===== config.mk =====
export PLATFORM = asap7
export DESIGN_NAME = irq_request_reg
export DESIGN_NICKNAME = d
export VERILOG_FILES = /design/src/rtl/pic_pkg.sv /design/src/rtl/irq_sync.sv /design/src/rtl/irq_request_reg.sv
export SDC_FILE = /design/constraint.sdc
export NUM_CORES = 1
export LEC_CHECK = 0
export BUFFER_PORTS_ARGS = -buffer_cell BUFx4_ASAP7_75t_R
export CAP_MARGIN = 5
export CORE_MARGIN = 1
export CORE_UTILIZATION = 35
export CORNER = WC
export CTS_CLUSTER_DIAMETER = 8
export DETAILED_ROUTE_END_ITERATION = 8
export GPL_TIMING_DRIVEN = 0
export PLACE_DENSITY_LB_ADDON = 0.1
export REMOVE_ABC_BUFFERS = 1
export SLEW_MARGIN = 20
export SYNTH_ARGS = -nofsm -noshare
export SYNTH_HDL_FRONTEND = slang
export SYNTH_SLANG_ARGS = --single-unit

===== constraint.sdc =====
# times in ps, capacitances in fF
create_clock -name clk -period 355 [get_ports clk]
set_input_delay 71 -clock clk [delete_from_list [all_inputs] [get_ports clk]]
set_output_delay 71 -clock clk [all_outputs]
set_load 0.5 [all_outputs]

===== src/rtl/pic_pkg.sv =====
// Shared PIC constants: default channel/synchroniser sizing and the ICW1 LTIM
// trigger-mode encodings also used by the control-word decoder.
package pic_pkg;

    localparam int PIC_NUM_IRQ     = 8;
    localparam int PIC_SYNC_STAGES = 2;

    localparam logic TRIG_EDGE  = 1'b0;
    localparam logic TRIG_LEVEL = 1'b1;

endpackage


===== src/rtl/irq_sync.sv =====
// Single-line multi-flop synchroniser bringing an asynchronous IR line into
// the clk domain; q is the last stage.
module irq_sync #(
    parameter int STAGES = 2
) (
    input  logic clk,
    input  logic rst,
    input  logic d,
    output logic q
);

    logic [STAGES-1:0] chain;

    generate
        if (STAGES == 1) begin : g_one
            always_ff @(posedge clk or posedge rst) begin
                if (rst) chain <= '0;
                else     chain <= d;
            end
        end else begin : g_multi
            always_ff @(posedge clk or posedge rst) begin
                if (rst) chain <= '0;
                else     chain <= {chain[STAGES-2:0], d};
            end
        end
    endgenerate

    assign q = chain[STAGES-1];

endmodule


===== src/rtl/irq_request_reg.sv =====
// Clocked 8259-style Interrupt Request Register: synchronised IR lines, edge or
// level triggering, INTA freeze window, per-bit acknowledge clear, priority summary.
module irq_request_reg
    import pic_pkg::*;
#(
    parameter int NUM_IRQ     = PIC_NUM_IRQ,
    parameter int SYNC_STAGES = PIC_SYNC_STAGES,
    parameter int IDX_W       = $clog2(NUM_IRQ)
) (
    input  logic               clk,
    input  logic               rst,
    input  logic [NUM_IRQ-1:0] interrupt_requests,
    input  logic               ltim,
    input  logic               freeze,
    input  logic [NUM_IRQ-1:0] clear_irr,
    output logic [NUM_IRQ-1:0] irr_out,
    output logic               irr_any,
    output logic [IDX_W-1:0]   irr_highest
);

    localparam int SETTLE_W = $clog2(SYNC_STAGES + 1);

    logic [NUM_IRQ-1:0]  sync;
    logic [NUM_IRQ-1:0]  arm;
    logic [NUM_IRQ-1:0]  arm_next;
    logic [NUM_IRQ-1:0]  irr_next;
    logic [NUM_IRQ-1:0]  set_vec;
    logic                ltim_q;
    logic                mode_change;
    logic [SETTLE_W-1:0] settle;
    logic                primed;

    generate
        for (genvar g = 0; g < NUM_IRQ; g++) begin : g_sync
            irq_sync #(
                .STAGES (SYNC_STAGES)
            ) u_sync (
                .clk (clk),
                .rst (rst),
                .d   (interrupt_requests[g]),
                .q   (sync[g])
            );
        end
    endgenerate

    // The synchroniser outputs still hold reset zeros for SYNC_STAGES cycles after
    // release; arming on them would turn a line held high through reset into an edge.
    assign primed      = (settle == SETTLE_W'(SYNC_STAGES));
    assign mode_change = (ltim != ltim_q);
    assign set_vec     = {NUM_IRQ{~freeze}} & sync & arm;

    always_comb begin
        arm_next = arm;
        irr_next = irr_out;
        if (mode_change) begin
            arm_next = '0;
        end else if (ltim == TRIG_LEVEL) begin
            arm_next = '0;
            irr_next = freeze ? (irr_out & ~clear_irr) : (sync & ~clear_irr);
        end else begin
            arm_next = primed ? ((arm & ~set_vec) | ~sync) : '0;
            irr_next = (irr_out | set_vec) & ~clear_irr;
        end
    end

    always_ff @(posedge clk or posedge rst) begin
        if (rst) begin
            irr_out <= '0;
            arm     <= '0;
            ltim_q  <= TRIG_EDGE;
            settle  <= '0;
        end else begin
            irr_out <= irr_next;
            arm     <= arm_next;
            ltim_q  <= ltim;
            if (!primed) settle <= settle + SETTLE_W'(1);
        end
    end

    assign irr_any = |irr_out;

    always_comb begin
        irr_highest = '0;
        for (int i = NUM_IRQ - 1; i >= 0; i--) begin
            if (irr_out[i]) irr_highest = IDX_W'(i);
        end
    end

endmodule

# Word level (Yosys, flattened, before mapping)
# Cells that the tools add are included.
classes:
  addsub: 1
  n_mul: 0
  div: 0
  magnitude_cmp: 0
  eq_ne: 2
  n_shift: 0
  mux: 13
  bitwise: 12
  n_reduce_logical: 1
ops:
  columns: ["cell", "n"]
  rows:
  - ["bitwise AND 8 bit", 6]
  - ["2-to-1 mux 8 bit", 5]
  - ["2-to-1 mux 3 bit", 8]
  - ["NOT 8 bit", 3]
  - ["bitwise OR 8 bit", 2]
  - ["OR reduction 8 bit", 1]
  - ["adder 2 x 1 -> 2 bit (second input constant)", 1]
  - ["equality test 2 bit (second input constant)", 1]
  - ["!= test 1 bit", 1]
  - ["NOT 1 bit", 1]
word_totals:
  register_bits: 35
  latchBits: 0
  ram_bits: 0
  mem_bits_ro: 0
  in_bits: 20
  n_memories: 0

# Logic depth before layout (Yosys ltp)
# Gate-level depths: netlist (run 1).
logic_depth:
  depth_word: 9
  ltp_mapped: 6
  mapped_depth_nobuf: 4

# By module
# Synthesis (run 1) repeated with hierarchy kept, for this count alone.
unflattened:
  hier_cells: 176
  hier_area_um2: 25.325
by_module_without_submodules:
  columns: ["mod", "instances", "cells_per_inst", "area_each_um2", "seq_area_each_um2"]
  rows:
  - ["irq_request_reg", 1, 128, 17.161, 7.203]
  - ["irq_sync", 8, 6, 1.021, 0.758]

# Worst setup path before layout (run 1)
# OpenSTA, ideal clock, no wires.
synth_timing:
  path_kind: "flip-flop to output port"
  startpoint: "register irr_out[5]"
  endpoint: "output irr_highest[0]"
  arrival_ps: 249.0
  path_slack_ps: 35.0
  path_stages_with_launch: 6
  path_buffers: 1
  cell_sequence: "DFFASRHQNx1 > INVx2 > AO21x1 > AO21x1 > OA211x2 > BUFx2"
synth_via:
  elab_chain_cells: 6
synth_lines:
  columns: ["item", "line_no", "rtl"]
  rows:
  - ["start, declared", "irq_request_reg.sv:16", "output logic [NUM_IRQ-1:0] irr_out,"]
  - ["start signal, assigned", "irq_request_reg.sv:73", "irr_out <= irr_next;"]
  - ["2-to-1 mux 3 bit (6 in series)", "irq_request_reg.sv:85", "if (irr_out[i]) irr_highest = IDX_W'(i);"]
  - ["end, declared", "irq_request_reg.sv:18", "output logic [IDX_W-1:0] irr_highest"]
# No other way between the ends.

# Worst setup path in the final report (run 1)
# Same ends and word-level chain as after synthesis.

==> flow_summary_export.csv, run 1 <==
group,metric,value,unit
pwr,power_frac_clock,0.330,
pwr,p_leak,0.280,uW
logic_synthesis,yosys_warnings,1,
logic_synthesis,synth-compound-area-share,0.172,
grt,grt_pass1_wl,599,um
logic_synthesis,synth_top_flop_cell,"DFFASRHQNx1",
grt,globalRouteOverflowTotal,0,
setup_path,cp_slowest_cell,"DFFASRHQNx1",
setup_path,cp.required,284,ps
final_layout,seqCellArea,13.3,um2
logic_synthesis,synth_area_leaders,"DFFASRHQNx1 (60%), AOI211x1 (6.3%), INVx1 (5.3%)",
clock_network,clockRootBuffer,"BUFx2",
pwr,p_comb_frac,0.235,
setup_path,cpPeakStageDelay,108,ps
timing,setup_tns,-249,ps
setup_path,worst_r2r_endpoint,"irr_out[0]$_DFFE_PP0N_",
logic_synthesis,synth-xor-area-share,0.0145,
flow_run,drv_cap,0,
timing,holdWs,15.6,ps
logic_synthesis,synth_cell_types,20,
placed_design,place_ws,-0.107,ps
logic_synthesis,synth.yosys.seq_area_share,0.600,
logic_synthesis,synthCells,136,
grt,track_usage,0.0485,
setup_path,cp_top_family,"compound AO/OA/AOI/OAI gates",
setup_path,critPathCapture,"irr_highest[0]",
clock_network,clk_latency,74,ps
setup_path,start_kind,"flip-flop",
pwr,power.share.switching,0.281,
grt,first_global_vias,1331,
timing,min_period,420,ps
clock_network,tritoncts,"built",
final_layout,num-fill-cells,336,
route,postRouteWirelength,362,um
floorplan,core_area,61.7,um2
logic_synthesis,synthArstFlopShare,1.00,
min_path,min_path_type,"in -> async",
run_status,status,"finished with violations",
timing,tightest_slew,92.3,ps
logic_synthesis,synth_comb_area_leader,"compound AO/OA/AOI/OAI gates",
floorplan,dieWidth,9.95,um
floorplan,initial_core_util,0.358,
clock_network,cts_buffers,5,
final_layout,drive_above_1_share,0.364,
route,drt-wirelength-per-cell,1.33,um
grt,grt_max_degree,14,
placed_design,place.gp.congestion,0.544,
route,drtPass1Iterations,4,
floorplan,rows,29,
pwr,seqPwrFrac,0.435,
pwr,power_density,5710,nW/um2
timing,finalHoldViolations,0,
timing,setup_ws,-64.7,ps
route,ant_nets,0,
clock_network,clock-sinks,35,
timing,max_freq,2380,MHz
final_layout,multi_input_area,6.43,um2
logic_synthesis,syn-cell-area,22.1,um2
route,drc,0,
logic_synthesis,yosysMostFrequentCell,"DFFASRHQNx1",
floorplan,fp.dieH,9.95,um
placed_design,dpl.hpwl,284,um
setup_path,crit_chain,"INVx2, AO21x1, AO21x1, OA211x2, BUFx6f",
timing,timing.slew.headroom,0.711,
setup_path,rrSetupSlack,35,ps
setup_path,crit_fanout,3,
placed_design,numPortBuffers,31,
clock_network,cts_buffer_depth,2,
setup_path,crit_arrival,349,ps
setup_path,ff2ff_path_depth,3,
clock_network,path_clk_slew,50,ps
final_layout,final_util,0.483,
final_layout,n_antenna_cell,0,
pwr,p_int,122,uW
setup_path,cp.depth,5,
route,via_per_inst,5.13,
timing,min_period_over_period,1.18,
floorplan,die_area,98.9,um2
final_layout,final_nets,233,
run_status,violations,"negative setup slack",
route,drtIter0Drc,25,
timing,clock_skew,6.28,ps
pwr,power.switching,47.8,uW
timing,drv_slew,0,
clock_network,htree_levels,2,
logic_synthesis,synth_top_area_frac,0.600,
floorplan,num_io_pins,32,
timing,rsz0062_at_grt,"true",
logic_synthesis,yosys-top-cells-count,"DFFASRHQNx1 (35), INVx1 (27), AND2x2 (10), AO21x1 (10), NAND2x1 (9)",
logic_synthesis,avgSynthCellArea,0.163,um2
setup_path,cpMostUsedCell,"AO21x1",
logic_synthesis,synth-simple-area-share,0.105,
setup_path,timing.rr.start,"ltim_q$_DFF_PP0_",
pwr,total_power,170,uW
logic_synthesis,synth_fa_ha_area_frac,0,
timing,setup_viol,6,
pwr,peakVddDrop,1.55,mV
logic_synthesis,yosysTopAreaCell,"DFFASRHQNx1",
route,vias,1395,
setup_path,path_buf_inv,2,
setup_path,worst_setup_path_end_kind,"output port",
logic_synthesis,ys_ff_latch,35,
setup_path,critPathKind,"reg -> out",
final_layout,syn_to_final_growth,34.8,%
setup_path,critPathLaunch,"irr_out[5]$_DFFE_PP0N_",
-- cell type report --
class,count,share of cell area
Multi-Input combinational cell,58,0.216
Tap cell,58,0.0568
Inverter,31,0.0485
Clock buffer,8,0.0264
Tie cell,35,0.0514
Timing Repair Buffer,47,0.156
Sequential cell,35,0.445
-- logic make-up after synthesis --
family                 after synthesis
buffers and inverters               42
flip-flops                          35
AO/OA/AOI/OAI                       31
AND/OR/NAND/NOR                     25
XOR/XNOR                             2
other                                1
-- cell usage in the layout, fill, tap and decap left out --
cell type	n
AO21x1	10
AND3x1	1
BUFx3	3
BUFx4f	2
AOI21x1	1
INVx2	6
XOR2x2	2
AOI211x1	8
BUFx6f	4
DFFASRHQNx1	35
OA211x2	4
OR3x1	1
TIEHIx1	35
BUFx8	2
INVx1	25
AND2x2	10
BUFx2	17
BUFx4	27
AND4x1	1
AND2x4	1
NAND2x1	9
AND5x1	2
AO32x1	8
-- sequential cells by signal, summed over array words and instances (netlist names) --
name / cells
arm: 8
settle: 2
irr_out: 8
g_sync.u_sync.chain: 16
ltim_q: 1
-- how the worst min path moves through the flow --
stage	from	endpoint	depth (start not counted)
floorplan	interrupt_requests[0]	g_sync[0].u_sync.chain[0]$_DFF_PP0_	0
global placement	g_sync[3].u_sync.chain[0]$_DFF_PP0_	g_sync[3].u_sync.chain[1]$_DFF_PP0_	1
detailed placement	g_sync[7].u_sync.chain[0]$_DFF_PP0_	g_sync[7].u_sync.chain[1]$_DFF_PP0_	1
CTS	interrupt_requests[5]	g_sync[5].u_sync.chain[0]$_DFF_PP0_	1
global route	rst	g_sync[0].u_sync.chain[0]$_DFF_PP0_	2
finish	rst	g_sync[0].u_sync.chain[0]$_DFF_PP0_	2
-- power groups by stage --
stage          Sequential, uW  Clock, uW  Combinational (uW)
3_5_place_dp             76.2          0                36.0
4_1_cts                  74.1       57.7                38.8
5_1_grt                  74.3       60.8                42.2
3_3_place_gp             76.2          0                34.9
2_1_floorplan            75.7          0                19.7
6_report                 74.0       56.2                39.9
-- timing repair --
action | 4_1_cts | 5_1_grt
endpoints found under the hold margin | 5 | 4
setup buffers | 2 | 3
resized for setup | 6 | 3
endpoints found under the setup margin | 4 | 8
pin swaps | 3 | 2
hold buffers | 5 | 4
-- metrics by stage --
stage	cell area, um2	instances
after floorplan	22.6	159
after global placement	27.5	248
after CTS	29.2	265
after global routing	29.8	272
final	29.8	272
after detailed placement	27.8	250
-- worst reg2reg max path, delay by kind of cell, from the launching register on --
kind	cells	stage delay, ps
AOI/OAI and AO/OA	1	40
xor gates and xnor gates	1	91
DFF	1	116
and+or+nand+nor	1	49
-- metal layers --
| layer | global-route usage | vias up | routed length (um) |
|---|---|---|---|
| M5 | 0.0233 | 0 | 20 |
| M1 | - | 552 | - |
| M7 | 0 | - | 0 |
| M2 | 0.0991 | 767 | 144 |
| M6 | 0 | 0 | 0 |
| M4 | 0.0232 | 22 | 22 |
| M3 | 0.0937 | 54 | 175 |
Power figures use the tool's default switching activity.
==> run 2, diff against run 1 <==
--- a/config.mk
+++ b/config.mk
@@ -7,13 +7,14 @@
 export LEC_CHECK = 0
 export BUFFER_PORTS_ARGS = -buffer_cell BUFx4_ASAP7_75t_R
 export CAP_MARGIN = 5
-export CORE_MARGIN = 1
+export CORE_MARGIN = 0.5
 export CORE_UTILIZATION = 35
 export CORNER = WC
 export CTS_CLUSTER_DIAMETER = 8
+export CTS_CLUSTER_SIZE = 24
 export DETAILED_ROUTE_END_ITERATION = 8
 export GPL_TIMING_DRIVEN = 0
-export PLACE_DENSITY_LB_ADDON = 0.1
+export PLACE_DENSITY_LB_ADDON = 0.12
 export REMOVE_ABC_BUFFERS = 1
 export SLEW_MARGIN = 20
 export SYNTH_ARGS = -nofsm -noshare
==> flow_summary_export.csv, run 2 (same netlist as run 1, synthesis figures left out) <==
group,metric,value,unit
placed_design,place_ws,4.98,ps
flow_run,drv_cap,0,
route,drtPass1Iterations,3,
clock_network,path_clk_slew,48,ps
setup_path,path_buf_inv,2,
final_layout,drive_above_1_share,0.344,
timing,timing.slew.headroom,0.731,
floorplan,core_area,61.7,um2
setup_path,cp_slowest_cell,"DFFASRHQNx1",
setup_path,critPathKind,"reg -> out",
clock_network,cts_buffer_depth,2,
route,ant_nets,0,
min_path,min_path_type,"in -> async",
final_layout,final_cell_area,29.4,um2
route,wl_m2,130,um
route,via_per_inst,5.10,
route,maxUsedRoutingLayer,"M5",
route,drt-wirelength-per-cell,1.24,um
route,drtIter0Drc,10,
route,m4WireLength,24,um
final_layout,syn_to_final_growth,33.0,%
timing,setup_viol,4,
clock_network,clockRootBuffer,"BUFx2",
final_layout,regMostFlops,"g_sync.u_sync.chain",
timing,setup_ws,-62.2,ps
clock_network,clk_latency,75,ps
grt,grt_max_degree,14,
floorplan,rows,29,
final_layout,mostFrequentLayoutCells,"DFFASRHQNx1 (35), TIEHIx1 (35), BUFx4 (27)",
final_layout,final_util,0.476,
timing,clock_skew,8.04,ps
grt,globalRouteOverflowTotal,0,
run_status,violations,"negative setup slack",
final_layout,largest_reg_flops,16,
setup_path,cpPeakStageDelay,107,ps
route,drc,0,
timing,drv_slew,0,
run_status,status,"finished with violations",
floorplan,die_area,80.0,um2
pwr,peakVddDrop,1.48,mV
placed_design,dpl.hpwl,262,um
timing,tightest_slew,86.2,ps
grt,track_usage,0.0583,
final_layout,n_antenna_cell,0,
final_layout,final_nets,229,
placed_design,place.gp.congestion,0.517,
setup_path,cp_top_family,"simple AND/OR/NAND/NOR gates",
floorplan,dieWidth,8.95,um
clock_network,tritoncts,"built",
floorplan,initial_core_util,0.358,
grt,grt_pass1_wl,565,um
pwr,p_leak,0.271,uW
route,vias,1362,
floorplan,fp.dieH,8.95,um
timing,min_period,417,ps
setup_path,start_kind,"flip-flop",
setup_path,cp.required,284,ps
clock_network,clock-sinks,35,
grt,first_global_vias,1294,
timing,holdWs,15.9,ps
route,wl_m3,164,um
timing,rsz0062_at_grt,"true",
setup_path,crit_fanout,3,
route,postRouteWirelength,331,um
setup_path,crit_chain,"AND4x1, AND5x1, INVx1, BUFx4f",
timing,finalHoldViolations,0,
placed_design,placed_cell_area,27.8,um2
timing,min_period_over_period,1.18,
pwr,power_density,5720,nW/um2
clock_network,htree_levels,2,
placed_design,numPortBuffers,31,
final_layout,largest_registers,"g_sync.u_sync.chain x16, arm x8, irr_out x8",
setup_path,worst_setup_path_end_kind,"output port",
setup_path,crit_arrival,346,ps
timing,max_freq,2400,MHz
floorplan,num_io_pins,32,
clock_network,cts_buffers,5,
run 2: cell count changes in the layout (fill, tap and decap cells not counted):
cell,change
BUFx10,+1
INVx2,-1
INVx1,+1
BUFx3,-3
BUFx2,-2
BUFx8,-1
run 2: stage by stage:
step	total power, uW	TNS, ps	instances
2_1_floorplan	95.4	0	159
3_3_place_gp	111	0	248
3_5_place_dp	112	0	250
4_1_cts	170	-249	266
5_1_grt	175	-306	267
6_report	168	-230	267
run 2: where the power goes:
part           total, uW  internal [uW]  switching, uW
Clock               55.4           27.9           27.5
Combinational       38.5           22.7           15.6
Sequential          74.1           70.4           3.60
Total                168            121           46.7
run 2: per-layer routing:
layer	up-vias	global-route usage
M2	738	0.122
M5	0	0.0263
M3	61	0.112
M7	-	0
M1	543	-
M4	20	0.0268
M6	0	0
run 2: final timing paths:
| check | start | end | slack (ps) | depth (start not counted) |
|---|---|---|---|---|
| setup / recovery | irr_out[5]$_DFFE_PP0N_ | irr_any | -62 | 4 |
| max in group asynchronous | rst | irr_out[2]$_DFFE_PP0N_ | 251 | 3 |
| min in group clk | interrupt_requests[5] | g_sync[5].u_sync.chain[0]$_DFF_PP0_ | 25 | 2 |
| setup reg to reg | ltim_q$_DFF_PP0_ | irr_out[0]$_DFFE_PP0N_ | 31 | 3 |
| hold / removal | rst | g_sync[2].u_sync.chain[0]$_DFF_PP0_ | 16 | 2 |
| hold reg to reg | g_sync[0].u_sync.chain[0]$_DFF_PP0_ | g_sync[0].u_sync.chain[1]$_DFF_PP0_ | 61 | 1 |
run 2: layout make-up:
| type | instances | area [um2] |
|---|---|---|
| Clock buffer | 7 | 0.744 |
| Multi-Input combinational cell | 58 | 6.43 |
| Inverter | 31 | 1.43 |
| Tap cell | 58 | 1.69 |
| Timing Repair Buffer | 43 | 4.30 |
| Sequential cell | 35 | 13.3 |
| Tie cell | 35 | 1.53 |
| Fill cell | 332 | 32.3 |
run 2: timing repair:
| item | in CTS | in global routing |
|---|---|---|
| endpoints found under the setup margin | 4 | 6 |
| setup buffers | 1 | 0 |
| resized for setup | 6 | 0 |
| hold buffers | 8 | 1 |
| hold endpoints to repair | 8 | 1 |
| pin swaps | 3 | 1 |
run 2: worst reg2reg max path, stage delays in order (launching register included):
cell and delay [ps]:
DFFASRHQNx1 118, XOR2x2 90, AND2x4 48, AO32x1 40
==> run 3, diff against run 2 <==
--- a/config.mk
+++ b/config.mk
@@ -7,6 +7,8 @@
 export LEC_CHECK = 0
 export BUFFER_PORTS_ARGS = -buffer_cell BUFx4_ASAP7_75t_R
 export CAP_MARGIN = 5
+export CELL_PAD_IN_SITES_DETAIL_PLACEMENT = 0
+export CELL_PAD_IN_SITES_GLOBAL_PLACEMENT = 1
 export CORE_MARGIN = 0.5
 export CORE_UTILIZATION = 35
 export CORNER = WC
==> flow_summary_export.csv, run 3 (same netlist as run 1, synthesis figures left out) <==
group,metric,value,unit
run_status,status,"finished with violations",
run_status,violations,"negative setup slack",
timing,setup_viol,6,
final_layout,drive_above_1_share,0.375,
grt,track_usage,0.0588,
route,drt-wirelength-per-cell,1.23,um
floorplan,core_area,61.7,um2
setup_path,cp_slowest_cell,"DFFASRHQNx1",
clock_network,cts_buffer_depth,2,
route,ant_nets,0,
timing,timing.slew.headroom,0.758,
route,wl_m3,177,um
setup_path,rrSetupSlack,33,ps
setup_path,cp.required,284,ps
timing,rsz0062_at_grt,"true",
route,m4WireLength,24,um
flow_run,drv_cap,0,
placed_design,dpl.hpwl,264,um
setup_path,path_buf_inv,2,
final_layout,mostFrequentLayoutCells,"DFFASRHQNx1 (35), TIEHIx1 (35), BUFx4 (26)",
setup_path,critPathLaunch,"irr_out[5]$_DFFE_PP0N_",
setup_path,crit_chain,"INVx2, AO21x1, AO21x1, OA211x2, BUFx6f",
floorplan,initial_core_util,0.358,
timing,finalHoldViolations,0,
setup_path,critPathCapture,"irr_highest[0]",
timing,max_freq,2390,MHz
setup_path,cpPeakStageDelay,106,ps
floorplan,fp.dieH,8.95,um
timing,min_period_over_period,1.18,
min_path,min_path_type,"in -> async",
route,drtPass1Iterations,3,
grt,grt_max_degree,16,
clock_network,clock-sinks,35,
placed_design,place.gp.congestion,0.518,
timing,min_period,418,ps
final_layout,finalNonFillerCells,274,
floorplan,rows,29,
final_layout,largest_registers,"g_sync.u_sync.chain x16, arm x8, irr_out x8",
timing,setup_tns,-238,ps
final_layout,num-fill-cells,331,
route,postRouteWirelength,336,um
timing,drv_slew,0,
setup_path,critPathKind,"reg -> out",
timing,clock_skew,7.56,ps
grt,grt_pass1_wl,584,um
placed_design,dpl.cell_count,250,
floorplan,num_io_pins,32,
placed_design,placed_cell_area,27.9,um2
final_layout,final_nets,235,
setup_path,start_kind,"flip-flop",
clock_network,htree_levels,2,
route,drc,0,
setup_path,worst_setup_path_end_kind,"output port",
clock_network,tritoncts,"built",
route,vias,1396,
placed_design,numPortBuffers,31,
setup_path,cp_top_family,"compound AO/OA/AOI/OAI gates",
floorplan,die_area,80.0,um2
pwr,peakVddDrop,1.30,mV
grt,first_global_vias,1407,
pwr,p_leak,0.286,uW
route,drtIter0Drc,36,
timing,tightest_slew,77.4,ps
setup_path,crit_fanout,3,
final_layout,final_cell_area,30.0,um2
clock_network,clockRootBuffer,"BUFx2",
setup_path,worst_r2r_endpoint,"irr_out[0]$_DFFE_PP0N_",
pwr,power_density,5680,nW/um2
floorplan,dieWidth,8.95,um
route,via_per_inst,5.09,
clock_network,path_clk_slew,48,ps
setup_path,cp.depth,5,
setup_path,timing.rr.start,"ltim_q$_DFF_PP0_",
clock_network,cts_buffers,5,
final_layout,final_util,0.486,
setup_path,ff2ff_path_depth,3,
final_layout,regMostFlops,"g_sync.u_sync.chain",
grt,globalRouteOverflowTotal,0,
final_layout,syn_to_final_growth,35.8,%
pwr,total_power,171,uW
setup_path,cpMostUsedCell,"AO21x1",
route,wl_m2,121,um
final_layout,largest_reg_flops,16,
clock_network,clk_latency,75,ps
setup_path,crit_arrival,348,ps
timing,setup_ws,-63.5,ps
final_layout,n_antenna_cell,0,
==> run 3: final cells by class <==
cell class	count	area (um2)	area share
Clock buffer	8	0.787	0.0262
Inverter	31	1.46	0.0486
Multi-Input combinational cell	58	6.43	0.214
Sequential cell	35	13.3	0.442
Tap cell	58	1.69	0.0563
Tie cell	35	1.53	0.0510
Timing Repair Buffer	49	4.86	0.162
==> run 3: repair_timing <==
action | CTS | global route
cloned | 0 | 0
hold buffers | 8 | 1
pin swaps | 3 | 2
hold endpoints to repair | 8 | 1
endpoints found under the setup margin | 4 | 10
setup buffers | 4 | 4
gates resized for setup | 6 | 6
==> run 3: routing by layer <==
layer	part of all wire	global-route usage
M7	0	0
M6	0	0
M5	0.039	0.0236
M4	0.071	0.0253
M3	0.53	0.123
M2	0.36	0.115
==> run 3: power breakdown <==
part,switching [uW],internal [uW]
sequential,3.57,70.4
combinational,16.2,24.2
clock,27.8,28.1
total,47.6,123
==> run 3: per-stage QoR <==
stage | hold WS, ps | setup slack, ps
6_report | 12.0 | -63.5
5_1_grt | 3.54 | -79.8
4_1_cts | 1.67 | -66.2
3_5_place_dp | 68.0 | 12.6
3_3_place_gp | 67.3 | 14.2
2_1_floorplan | 52.1 | 58.5
==> run 3: worst min path at each step <==
stage	from	end	slack, ps
floorplan	interrupt_requests[0]	g_sync[0].u_sync.chain[0]$_DFF_PP0_	52
global placement	g_sync[1].u_sync.chain[0]$_DFF_PP0_	g_sync[1].u_sync.chain[1]$_DFF_PP0_	67
detailed placement	g_sync[2].u_sync.chain[0]$_DFF_PP0_	g_sync[2].u_sync.chain[1]$_DFF_PP0_	68
CTS	ltim	ltim_q$_DFF_PP0_	2
global route	rst	g_sync[3].u_sync.chain[0]$_DFF_PP0_	4
finish	rst	g_sync[0].u_sync.chain[1]$_DFF_PP0_	12
